File: src/rtl/cmos_y_capture.sv
// rtl/cmos_y_capture.sv - DVP YUV422 capture quantizing luma to 2 bits with pixel/line/frame tracking
module cmos_y_capture #(
  parameter int IMG_W       = 640,
  parameter int IMG_H       = 480,
  parameter int SKIP_FRAMES = 2,
  parameter int TH1         = 64,
  parameter int TH2         = 128,
  parameter int TH3         = 192
) (
  input  logic       cmos_pclk,
  input  logic       rst_n,
  input  logic       cmos_vsync,
  input  logic       cmos_href,
  input  logic [7:0] cmos_data,
  output logic [1:0] cam_y,
  output logic       cam_valid,
  output logic [9:0] pix_x,
  output logic [8:0] pix_y,
  output logic       frame_start,
  output logic       frame_end,
  output logic       cap_err
);

  localparam int SKW = (SKIP_FRAMES < 2) ? 1 : $clog2(SKIP_FRAMES + 1);
  localparam logic [SKW-1:0] SKIP_N = SKW'(SKIP_FRAMES);
  localparam logic [10:0]    W_N    = 11'(IMG_W);
  localparam logic [9:0]     H_N    = 10'(IMG_H);

  typedef enum logic [1:0] {ST_SKIP, ST_WAIT, ST_ACTIVE} state_t;
  localparam state_t ST_INIT = (SKIP_FRAMES == 0) ? ST_WAIT : ST_SKIP;

  state_t         state_q, state_d;
  logic           vs1_q, vs1_d, hr1_q, hr1_d, vs2_q, vs2_d, hr2_q, hr2_d;
  logic [7:0]     d1_q, d1_d, y_q, y_d;
  logic [SKW-1:0] skip_q, skip_d;
  logic           phase_q, phase_d;
  logic [10:0]    col_q, col_d;
  logic [9:0]     row_q, row_d;
  logic [1:0]     cam_y_q, cam_y_d;
  logic           cam_valid_q, cam_valid_d;
  logic [9:0]     pix_x_q, pix_x_d;
  logic [8:0]     pix_y_q, pix_y_d;
  logic           fs_q, fs_d, fe_q, fe_d, err_q, err_d;

  logic        vs_rise, vs_fall, hr_rise, hr_fall, cur_phase, pix_done, active;
  logic [9:0]  rows_done;

  // Edges are taken between S1 and its delayed copy, never on raw pins
  assign vs_rise   = vs1_q & ~vs2_q;
  assign vs_fall   = ~vs1_q & vs2_q;
  assign hr_rise   = hr1_q & ~hr2_q;
  assign hr_fall   = ~hr1_q & hr2_q;
  assign cur_phase = hr_rise ? 1'b0 : phase_q;
  assign pix_done  = hr1_q & cur_phase;
  assign active    = (state_q == ST_ACTIVE);
  assign rows_done = row_q + 10'(hr_fall);

  function automatic logic [1:0] quant(input logic [7:0] y);
    if (y < 8'(TH1)) return 2'd0;
    if (y < 8'(TH2)) return 2'd1;
    if (y < 8'(TH3)) return 2'd2;
    return 2'd3;
  endfunction

  always_comb begin
    vs1_d       = cmos_vsync;
    hr1_d       = cmos_href;
    d1_d        = cmos_data;
    vs2_d       = vs1_q;
    hr2_d       = hr1_q;
    state_d     = state_q;
    skip_d      = skip_q;
    phase_d     = phase_q;
    y_d         = y_q;
    col_d       = col_q;
    row_d       = row_q;
    cam_y_d     = cam_y_q;
    cam_valid_d = 1'b0;
    pix_x_d     = pix_x_q;
    pix_y_d     = pix_y_q;
    fs_d        = 1'b0;
    fe_d        = 1'b0;
    err_d       = err_q;

    if (hr1_q) begin
      phase_d = ~cur_phase;
      if (!cur_phase) y_d = d1_q;
    end
    if (hr_rise) col_d = '0;

    // Column keeps counting past IMG_W so overlong lines stay detectable
    if (pix_done) begin
      if (col_q != '1) col_d = col_q + 1'b1;
      if (active) begin
        if (col_q < W_N && row_q < H_N) begin
          cam_valid_d = 1'b1;
          cam_y_d     = quant(y_q);
          pix_x_d     = col_q[9:0];
          pix_y_d     = row_q[8:0];
        end else begin
          err_d = 1'b1;
        end
      end
    end

    if (hr_fall) begin
      phase_d = 1'b0;
      if (active) begin
        if (phase_q || col_q < W_N) err_d = 1'b1;
        if (row_q != '1) row_d = row_q + 1'b1;
      end
    end

    case (state_q)
      ST_SKIP: begin
        if (vs_rise && skip_q != SKIP_N) begin
          skip_d = SKW'(skip_q + 1'b1);
          if (SKW'(skip_q + 1'b1) == SKIP_N) state_d = ST_WAIT;
        end
      end
      ST_WAIT: begin
        if (vs_fall) begin
          fs_d    = 1'b1;
          state_d = ST_ACTIVE;
          row_d   = '0;
          col_d   = '0;
        end
      end
      ST_ACTIVE: begin
        if (vs_rise) begin
          fe_d    = 1'b1;
          state_d = ST_WAIT;
          phase_d = 1'b0;
          if (hr1_q || rows_done < H_N) err_d = 1'b1;
        end
      end
      default: state_d = ST_INIT;
    endcase
  end

  always_ff @(posedge cmos_pclk or negedge rst_n) begin
    if (!rst_n) begin
      state_q     <= ST_INIT;
      vs1_q       <= 1'b0;
      hr1_q       <= 1'b0;
      d1_q        <= '0;
      vs2_q       <= 1'b0;
      hr2_q       <= 1'b0;
      skip_q      <= '0;
      phase_q     <= 1'b0;
      y_q         <= '0;
      col_q       <= '0;
      row_q       <= '0;
      cam_y_q     <= '0;
      cam_valid_q <= 1'b0;
      pix_x_q     <= '0;
      pix_y_q     <= '0;
      fs_q        <= 1'b0;
      fe_q        <= 1'b0;
      err_q       <= 1'b0;
    end else begin
      state_q     <= state_d;
      vs1_q       <= vs1_d;
      hr1_q       <= hr1_d;
      d1_q        <= d1_d;
      vs2_q       <= vs2_d;
      hr2_q       <= hr2_d;
      skip_q      <= skip_d;
      phase_q     <= phase_d;
      y_q         <= y_d;
      col_q       <= col_d;
      row_q       <= row_d;
      cam_y_q     <= cam_y_d;
      cam_valid_q <= cam_valid_d;
      pix_x_q     <= pix_x_d;
      pix_y_q     <= pix_y_d;
      fs_q        <= fs_d;
      fe_q        <= fe_d;
      err_q       <= err_d;
    end
  end

  assign cam_y       = cam_y_q;
  assign cam_valid   = cam_valid_q;
  assign pix_x       = pix_x_q;
  assign pix_y       = pix_y_q;
  assign frame_start = fs_q;
  assign frame_end   = fe_q;
  assign cap_err     = err_q;

endmodule
File: config.mk
export PLATFORM = asap7
export DESIGN_NAME = cmos_y_capture
export DESIGN_NICKNAME = d
export VERILOG_FILES = /design/src/rtl/cmos_y_capture.sv
export SDC_FILE = /design/constraint.sdc
export NUM_CORES = 1
export LEC_CHECK = 0
export BUFFER_PORTS_ARGS = -buffer_cell BUFx2_ASAP7_75t_R
export CORE_AREA = 2 2 10.8 11
export CORNER = TC
export CTS_CLUSTER_DIAMETER = 8
export DETAILED_ROUTE_END_ITERATION = 10
export DIE_AREA = 0 0 12.8 13
export PLACE_DENSITY_LB_ADDON = 0.25
export REMOVE_ABC_BUFFERS = 1
export SLEW_MARGIN = 10
export SYNTH_ARGS = -nofsm -noshare
export SYNTH_HDL_FRONTEND = slang
export SYNTH_SLANG_ARGS = --single-unit
File: constraint.sdc
# times in ps, capacitances in fF
create_clock -name cmos_pclk -period 430 [get_ports cmos_pclk]
set_input_delay 64.5 -clock cmos_pclk [delete_from_list [all_inputs] [get_ports cmos_pclk]]
set_output_delay 64.5 -clock cmos_pclk [all_outputs]
set_load 5 [all_outputs]
==> flow_metrics.tcl, run 1 <==
set metrics [dict create \
    mappedNetlistArea_sq_um 42.0 \
    cts_max_level 3 \
    grt_usage 0.0531 \
    design.core.area_sq_um 75.6 \
    seq_area_sq_um 22.4 \
    die_y_microns 13 \
    path_cells "INVx8, OR4x2, OR4x1, XOR2x2, AND2x2" \
    yosysMostFrequentCell "DFFASRHQNx1" \
    grt_max_degree 60 \
    clockPowerShare 0.231 \
    dieWidth_microns 12.8 \
    power.density_mw_per_mm2 10500 \
    via_count 2703 \
    rows 32 \
    power_switching_w 0.000200 \
    synth.top_cells.by_count "DFFASRHQNx1 (59), INVx1 (43), NAND2x1 (28)" \
    m2_length_microns 254 \
    dieArea_sq_um 166 \
    worstSetupPathType "reg2reg" \
    tritoncts "done" \
    hold_path_class "in2async" \
    wl_per_cell_microns 1.55 \
    cap_violations 0 \
    p_int_w 0.000328 \
    route.m3.wl_microns 341 \
    dp_hpwl_microns 492 \
    drcViolationCount 0 \
    area_growth_syn_to_layout_pct 19.7 \
    crit_slowest_cell "DFFASRHQNx1" \
    layoutNonFillerInstCount 442 \
    numCtsBuffers 9 \
    async_reset_ff_frac 1.00 \
    grt_remaining_overflow 0 \
    crit_arrival_ps 355 \
    antenna_cells 0 \
    timing.critical_path.buf_inv 1 \
    ant_nets 0 \
    cp-end-kind "register" \
    grt_pass1_wl_microns 1170 \
    ys_seq_elements 59 \
    fin_total_pwr_w 0.000528 \
    yosys_warnings 1 \
    seqPwrFrac 0.395 \
    syn_inst 276 \
    dpl_cell_area_sq_um 47.8 \
    synth_largest_area_cell "DFFASRHQNx1" \
    place_congestion 0.540 \
    ctsResizeCount 0 \
    worst_pin_slew_ps 103 \
    clock-sinks 59 \
    clock_latency_ps 62 \
    worstPathMaxFanout 8 \
    vdd_drop_max_v 0.00241 \
    clock_path_buffers 2 \
    rsz0062_at_grt "no" \
    wl_m4_microns 72 \
    hold_ws_ps 6.19 \
    fmax_mhz 3230 \
    dr.first_iter.drc_count 146 \
    start_kind "register" \
    nNetsFinal 385 \
    worstPathRequired_ps 475 \
    ys_types 33 \
    viasPerCell 6.12 \
    io_pins 37 \
    final.setup_skew_ps 6.39 \
    yosys-top-cells-area "DFFASRHQNx1 (53%), OA21x2 (6.6%), NAND2x1 (5.8%)" \
    fillers 393 \
    cp_top_family "simple AND/OR/NAND/NOR gates" \
    finalMaxSlewViolations 0 \
    pwr-share-comb 0.373 \
    synth.top_cell.area_share 0.532 \
    post_synth.cell_area_avg_sq_um 0.152 \
    clk_pin_slew_ps 32 \
    ys_seq_area_frac 0.532 \
    status "finished clean" \
    drtPass1Iterations 3 \
    critical_path.max_stage_delay_ps 104 \
    drive_gt1_frac 0.286 \
    wirelength_microns 687 \
    setup_viol 0 \
    cellLeakagePower_nw 34.2 \
    grt_pass1_vias 2538 \
    swShare 0.378 \
    setup_tns_ps 0 \
    min_period_ps 310 \
    root_buffer "BUFx2" \
    ys.flop_type "DFFASRHQNx1" \
    relSlewSlack 0.677 \
    multiInputGateArea_sq_um 16.4 \
    start_util 0.556 \
    final_area_sq_um 50.3 \
    fin_crit_sh 0.721 \
    hold_viol 0 \
    placed_cells 420 \
    port_buffers 30 \
]
==> through the flow <==
stage           util  setup WS (ps)
2_1_floorplan      -           51.3
3_3_place_gp   0.632            131
3_5_place_dp   0.632            128
4_1_cts        0.659            123
5_1_grt        0.666            112
6_report       0.666            120
==> power by group through the flow <==
stage | Sequential [W] | Combinational, W | Clock, W
2_1_floorplan | 0.000210 | 0.000150 | 0
3_3_place_gp | 0.000213 | 0.000195 | 0
3_5_place_dp | 0.000214 | 0.000197 | 0
4_1_cts | 0.000209 | 0.000198 | 0.000124
5_1_grt | 0.000211 | 0.000207 | 0.000130
6_report | 0.000209 | 0.000197 | 0.000122
==> placed cells by master, fill, tap and decap left out, drive strengths merged <==
| master | synthesis | routed |
|---|---|---|
| AND2 | 8 | 8 |
| AND3 | 11 | 11 |
| AND4 | 2 | 2 |
| AO21 | 13 | 13 |
| AO32 | 2 | 2 |
| AOI21 | 8 | 8 |
| AOI211 | 2 | 2 |
| AOI221 | 1 | 1 |
| BUF | 11 | 53 |
| DFFASRHQN | 59 | 59 |
| INV | 45 | 47 |
| NAND2 | 28 | 28 |
| NOR2 | 6 | 6 |
| NOR3 | 2 | 2 |
| OA21 | 27 | 27 |
| OA211 | 4 | 4 |
| OA31 | 1 | 1 |
| OAI21 | 10 | 10 |
| OR2 | 2 | 2 |
| OR3 | 16 | 16 |
| OR4 | 8 | 8 |
| OR5 | 4 | 4 |
| TIEHI | 1 | 59 |
| XNOR2 | 3 | 3 |
| XOR2 | 2 | 2 |
==> what timing repair did <==
action,in CTS,in global routing
endpoints found under the hold margin,4,0
hold buffers,4,0
setup buffers,0,0
==> cells by family after synthesis <==
group | count (synthesis) | synth area share
buffers and inverters | 56 | 0.0763
other | 1 | 0.00104
AO/OA/AOI/OAI | 68 | 0.178
AND/OR/NAND/NOR | 87 | 0.194
XOR/XNOR | 5 | 0.0191
flip-flops | 59 | 0.532
==> worst paths after layout <==
check,slack [ps],to,from,depth (start not counted)
min in group cmos_pclk,17,vs1_q$_DFF_PN0_,cmos_vsync,2
worst max register to register,120,row_q[6]$_DFF_PN0_,hr1_q$_DFF_PN0_,5
worst min-delay path,6,pix_x[5]$_DFFE_PN0P_,rst_n,1
max in group asynchronous,313,pix_x[2]$_DFFE_PN0P_,rst_n,3
worst max-delay path,120,row_q[6]$_DFF_PN0_,hr1_q$_DFF_PN0_,5
worst min register to register,48,y_q[7]$_DFFE_PN0P_,d1_q[7]$_DFF_PN0_,1
==> registers in the layout, summed over array words and instances, names as in the netlist <==
signal       cells
vs1_q            1
pix_x           10
frame_start      1
frame_end        1
hr2_q            1
col_q           11
pix_y            9
phase_q          1
row_q           10
skip_q           2
cam_valid        1
d1_q             2
state_q          2
vs2_q            1
y_q              2
cap_err          1
hr1_q            1
cam_y            2
==> layer usage <==
layer | global-route usage | share of wire
M7 | 0 | 0
M6 | 0 | 0
M3 | 0.103 | 0.50
M4 | 0.0207 | 0.10
M2 | 0.116 | 0.37
M5 | 0.0198 | 0.028
==> final cells by class <==
type / instances / share of cell area
flip-flops and latches: 59 / 0.444
multi-input cells: 160 / 0.326
repair buffers: 39 / 0.0649
tie cells: 59 / 0.0513
inverters: 45 / 0.0414
well taps: 64 / 0.0371
clock buffers: 14 / 0.0310
clock inverters: 2 / 0.00348
Note: power is estimated with default switching activity, not from simulation.
==> inputs of run 2 (changes only) <==
CORE_AREA = 2 2 11.1 11.3   (was 2 2 10.8 11)
DIE_AREA = 0 0 13.1 13.3   (was 0 0 12.8 13)
clock period = 250 ps   (was 430 ps; I/O delays follow)
==> flow_metrics.tcl, run 2 (synthesized netlist as in run 1, its figures left out) <==
set metrics [dict create \
    start_util 0.523 \
    via_count 3045 \
    wirelength_microns 765 \
    rows 33 \
    violations "setup timing" \
    cp-startpoint "hr1_q$_DFF_PN0_" \
    dr.first_iter.drc_count 67 \
    worstSetupPathType "reg2reg" \
    rsz0062_at_grt "yes" \
    critPathCapture "row_q[6]$_DFF_PN0_" \
    placed_cells 466 \
    dieWidth_microns 13.1 \
    wl_per_cell_microns 1.50 \
    relSlewSlack 0.619 \
    final_area_sq_um 57.0 \
    status "finished with violations" \
    dpl_cell_area_sq_um 52.0 \
    finalMaxSlewViolations 0 \
    clockPowerShare 0.223 \
    dieArea_sq_um 174 \
    clock_latency_ps 62 \
    grt_remaining_overflow 0 \
    final_core_util 0.709 \
    start_kind "register" \
    design.core.area_sq_um 80.4 \
    swShare 0.373 \
    grt_pass1_wl_microns 1250 \
    worstPathMaxFanout 6 \
    cts_max_level 3 \
    drcViolationCount 0 \
    setup_viol 32 \
    antenna_cells 0 \
    largest_reg_flops 11 \
    route.m3.wl_microns 396 \
    worstPathRequired_ps 294 \
    cap_violations 0 \
    m2_length_microns 274 \
    numCtsBuffers 9 \
    worst_pin_slew_ps 122 \
    dp_hpwl_microns 537 \
    min_period_ps 269 \
    largest-register "col_q" \
    grt_usage 0.0547 \
    drive_gt1_frac 0.402 \
    final.setup_skew_ps 5.27 \
    place_congestion 0.561 \
    place_ws_ps -12.7 \
    worst_slack_ps -19.5 \
    clk_pin_slew_ps 30 \
    reg2reg_depth 6 \
    area_growth_syn_to_layout_pct 35.5 \
    grt_pass1_vias 2770 \
    power_switching_w 0.000353 \
    r2r_start "hr1_q$_DFF_PN0_" \
    ant_nets 0 \
    vdd_drop_max_v 0.00447 \
    wl_m4_microns 77 \
    hold_viol 0 \
    io_pins 37 \
    root_buffer "BUFx2" \
    r2r_slack_ps -19 \
    setup_tns_ps -185 \
    seqPwrFrac 0.365 \
    fmax_mhz 3710 \
    r2r-end "row_q[6]$_DFF_PN0_" \
    clock-sinks 59 \
    tritoncts "done" \
    cellLeakagePower_nw 48.3 \
    crit_arrival_ps 314 \
    nNetsFinal 450 \
    port_buffers 30 \
    clock_path_buffers 2 \
    layout_common_cells "DFFASRHQNx1 (59), TIEHIx1 (59), BUFx3 (55), BUFx2 (49), INVx1 (43)" \
    viasPerCell 5.98 \
    p_int_w 0.000594 \
    pwr-share-comb 0.412 \
    die_y_microns 13.3 \
    fin_crit_sh 1.08 \
    grt_max_degree 60 \
    power.density_mw_per_mm2 16600 \
    hold_path_class "in2async" \
    layoutNonFillerInstCount 509 \
    cp-end-kind "register" \
    drtPass1Iterations 3 \
]
## run 2: changes by cell type in the layout (fill, tap and decap cells not counted), moves of 2 or more
cell     delta
BUFx6f      +4
BUFx3      +52
BUFx12f     +4
NAND2x2     +2
BUFx2       +6
NAND2x1     -2
## run 2: worst min-delay path by stage
stage          cells after the start    startpoint              endpoint
4_1_cts                            3  cmos_data[7]     d1_q[7]$_DFF_PN0_
2_1_floorplan                      0         rst_n   cam_valid$_DFF_PN0_
6_report                           3         rst_n  cam_y[1]$_DFFE_PN0P_
3_3_place_gp                       1  cmos_data[7]     d1_q[7]$_DFF_PN0_
3_5_place_dp                       1  cmos_data[7]     d1_q[7]$_DFF_PN0_
5_1_grt                            3    cmos_vsync       vs1_q$_DFF_PN0_
## run 2: area by class of cell
class / count / area (sq um)
clock inverter: 2 / 0.175
fill: 408 / 23.4
tap: 66 / 1.92
multi-input combinational: 160 / 16.8
timing repair buffer: 104 / 9.48
sequential: 59 / 22.4
tie: 59 / 2.58
clock buffer: 14 / 1.56
inverter: 45 / 2.08
## run 2: timing repair
item	CTS	global route
setup endpoints to repair	37	39
hold buffers	9	1
gates resized for setup	16	2
gates cloned	2	1
pin swaps	15	8
setup buffers	8	6
hold endpoints to repair	62	1
## run 2: through the flow
step                hold WS (ps)  total power [W]
floorplan                   16.3         0.000619
CTS                         3.16         0.000951
detailed placement          43.0         0.000733
finish                     0.902         0.000947
global placement            42.9         0.000729
global route              0.0615         0.000983
## run 2: power by group through the flow
stage                     Sequential, W  Clock, W  Combinational, W
final                          0.000346  0.000211          0.000390
after global routing           0.000351  0.000223          0.000409
after CTS                      0.000346  0.000213          0.000391
after detailed placement       0.000354         0          0.000380
after global placement         0.000353         0          0.000376
after floorplan                0.000361         0          0.000258
## run 2: critical path: stages (launching register included)
cell and delay [ps]:
DFFASRHQNx1 63, BUFx6f 23, INVx8 6, OR4x2 52
OR4x1 50, XOR2x2 38, AND2x2 19
## run 2: layer usage
metal,part of all wire,vias up,GRT usage
M7,0,-,0
M3,0.52,170,0.116
M6,0,0,0
M4,0.10,27,0.0190
M1,-,1180,-
M5,0.022,0,0.0166
M2,0.36,1668,0.114
==> inputs of run 3 (changes only) <==
BUFFER_PORTS_ARGS = unset   (was -buffer_cell BUFx2_ASAP7_75t_R)
CORE_AREA = 2 2 10.8 11   (was 2 2 11.1 11.3)
DIE_AREA = 0 0 12.8 13   (was 0 0 13.1 13.3)
DONT_BUFFER_PORTS = 1   (was unset)
==> flow_metrics.tcl, run 3 (synthesized netlist as in run 1, its figures left out) <==
set metrics [dict create \
    numCtsBuffers 9 \
    crit_cells 6 \
    start_kind "register" \
    antenna_cells 0 \
    io_pins 37 \
    crit_slowest_cell "DFFASRHQNx1" \
    wirelength_microns 790 \
    m2_usage 0.128 \
    place_congestion 0.549 \
    wl_per_cell_microns 1.65 \
    clock_path_buffers 2 \
    worst_pin_slew_ps 253 \
    grt_pass1_vias 2762 \
    r2r_slack_ps -15 \
    cp-end-kind "register" \
    drtPass1Iterations 4 \
    path_cells "OR4x1, AND4x1, AND3x4, BUFx12f, NAND2x1, OA21x2" \
    worstSetupPathType "reg2reg" \
    clk_pin_slew_ps 32 \
    grt_max_degree 60 \
    grt_remaining_overflow 0 \
    power.density_mw_per_mm2 16400 \
    nNetsFinal 422 \
    final.setup_skew_ps 5.68 \
    r2r-end "cam_y[1]$_DFFE_PN0P_" \
    setup_viol 35 \
    largest_reg_flops 11 \
    reg2reg_depth 6 \
    clock_latency_ps 61 \
    r2r_start "row_q[5]$_DFF_PN0_" \
    largest-register "col_q" \
    start_util 0.556 \
    tritoncts "done" \
    layoutNonFillerInstCount 479 \
    rsz0062_at_grt "yes" \
    hold_viol 0 \
    dieArea_sq_um 166 \
    worst_slack_ps -14.8 \
    fin_crit_sh 1.06 \
    critical_path.max_stage_delay_ps 73 \
    vdd_drop_max_v 0.00428 \
    layout_common_cells "DFFASRHQNx1 (59), TIEHIx1 (59), BUFx3 (48), INVx1 (43), OA21x2 (27)" \
    viasPerCell 6.20 \
    die_y_microns 13 \
    cellLeakagePower_nw 46.6 \
    crit_arrival_ps 308 \
    status "finished with violations" \
    fillers 376 \
    min_period_ps 265 \
    design.core.area_sq_um 75.6 \
    drive_gt1_frac 0.383 \
    fmax_mhz 3780 \
    use_m4 0.0205 \
    grt_usage 0.0599 \
    rows 32 \
    timing.critical_path.buf_inv 1 \
    relSlewSlack 0.209 \
    ant_nets 0 \
    dieWidth_microns 12.8 \
    finalMaxSlewViolations 0 \
    critPathCapture "cam_y[1]$_DFFE_PN0P_" \
    place_ws_ps -9.82 \
    port_buffers 0 \
    cts_max_level 3 \
    worstPathRequired_ps 294 \
    cp-startpoint "row_q[5]$_DFF_PN0_" \
    cap_violations 0 \
    use_m3 0.123 \
    drcViolationCount 0 \
    hold_path_class "in2reg" \
    area_growth_syn_to_layout_pct 31.9 \
    via_count 2970 \
    cp_top_family "simple AND/OR/NAND/NOR gates" \
    clock-sinks 59 \
    violations "setup timing" \
    worstPathMaxFanout 8 \
    dr.first_iter.drc_count 105 \
    dp_hpwl_microns 535 \
    busiest_layer "M2" \
    holdPathStages 3 \
    placed_cells 435 \
    root_buffer "BUFx2" \
    grt_pass1_wl_microns 1300 \
]
[run 3: stage by stage]
step / TNS [ps] / cell area, sq um / total power, W / utilization / hold WS (ps)
finish: -291 / 55.5 / 0.000910 / 0.734 / 7.45
detailed placement: -156 / 49.9 / 0.000680 / 0.661 / 18.1
CTS: -123 / 54.5 / 0.000912 / 0.721 / 4.38
global route: -526 / 55.5 / 0.000943 / 0.734 / 0.171
global placement: -118 / 49.9 / 0.000676 / 0.661 / 18.2
floorplan: -3241 / 43.5 / 0.000619 / - / 16.3
[run 3: worst reg2reg max path, stage by stage (launching register included)]
cell	delay [ps]
DFFASRHQNx1	73
OR4x1	44
AND4x1	24
AND3x4	40
BUFx12f	26
NAND2x1	15
OA21x2	23
[run 3: worst min path at each step]
stage,slack (ps),end,start
finish,7,d1_q[7]$_DFF_PN0_,cmos_data[7]
global route,0.2,hr1_q$_DFF_PN0_,cmos_href
CTS,4,d1_q[6]$_DFF_PN0_,cmos_data[6]
detailed placement,18,pix_x[5]$_DFFE_PN0P_,rst_n
global placement,18,pix_x[5]$_DFFE_PN0P_,rst_n
floorplan,16,cam_valid$_DFF_PN0_,rst_n
[run 3: routing by layer]
metal | vias up | wire length, microns
M7 | - | 0
M2 | 1651 | 275
M6 | 0 | 0
M3 | 168 | 411
M1 | 1124 | -
M4 | 27 | 82
M5 | 0 | 20
[run 3: final cells by class]
class | count | area [sq um] | share of cell area
clock buffer | 14 | 1.62 | 0.0292
clock inverter | 2 | 0.146 | 0.00263
inverter | 45 | 2.08 | 0.0376
multi-input combinational | 160 | 17.4 | 0.313
sequential | 59 | 22.4 | 0.403
tap | 64 | 1.87 | 0.0336
tie | 59 | 2.58 | 0.0465
timing repair buffer | 76 | 7.44 | 0.134
[run 3: what timing repair did]
action,CTS,global route
cloned,4,0
setup buffers,7,3
endpoints found under the setup margin,37,39
pin swaps,19,8
endpoints found under the hold margin,63,1
gates resized for setup,16,12
hold buffers,13,1
[run 3: power breakdown]
| part | switching (W) | leakage (nW) | internal, W |
|---|---|---|---|
| combinational | 0.000217 | 35.0 | 0.000132 |
| clock | 0.000100 | 2.17 | 0.000115 |
| sequential | 0.0000289 | 9.41 | 0.000316 |
| total | 0.000346 | 46.6 | 0.000564 |
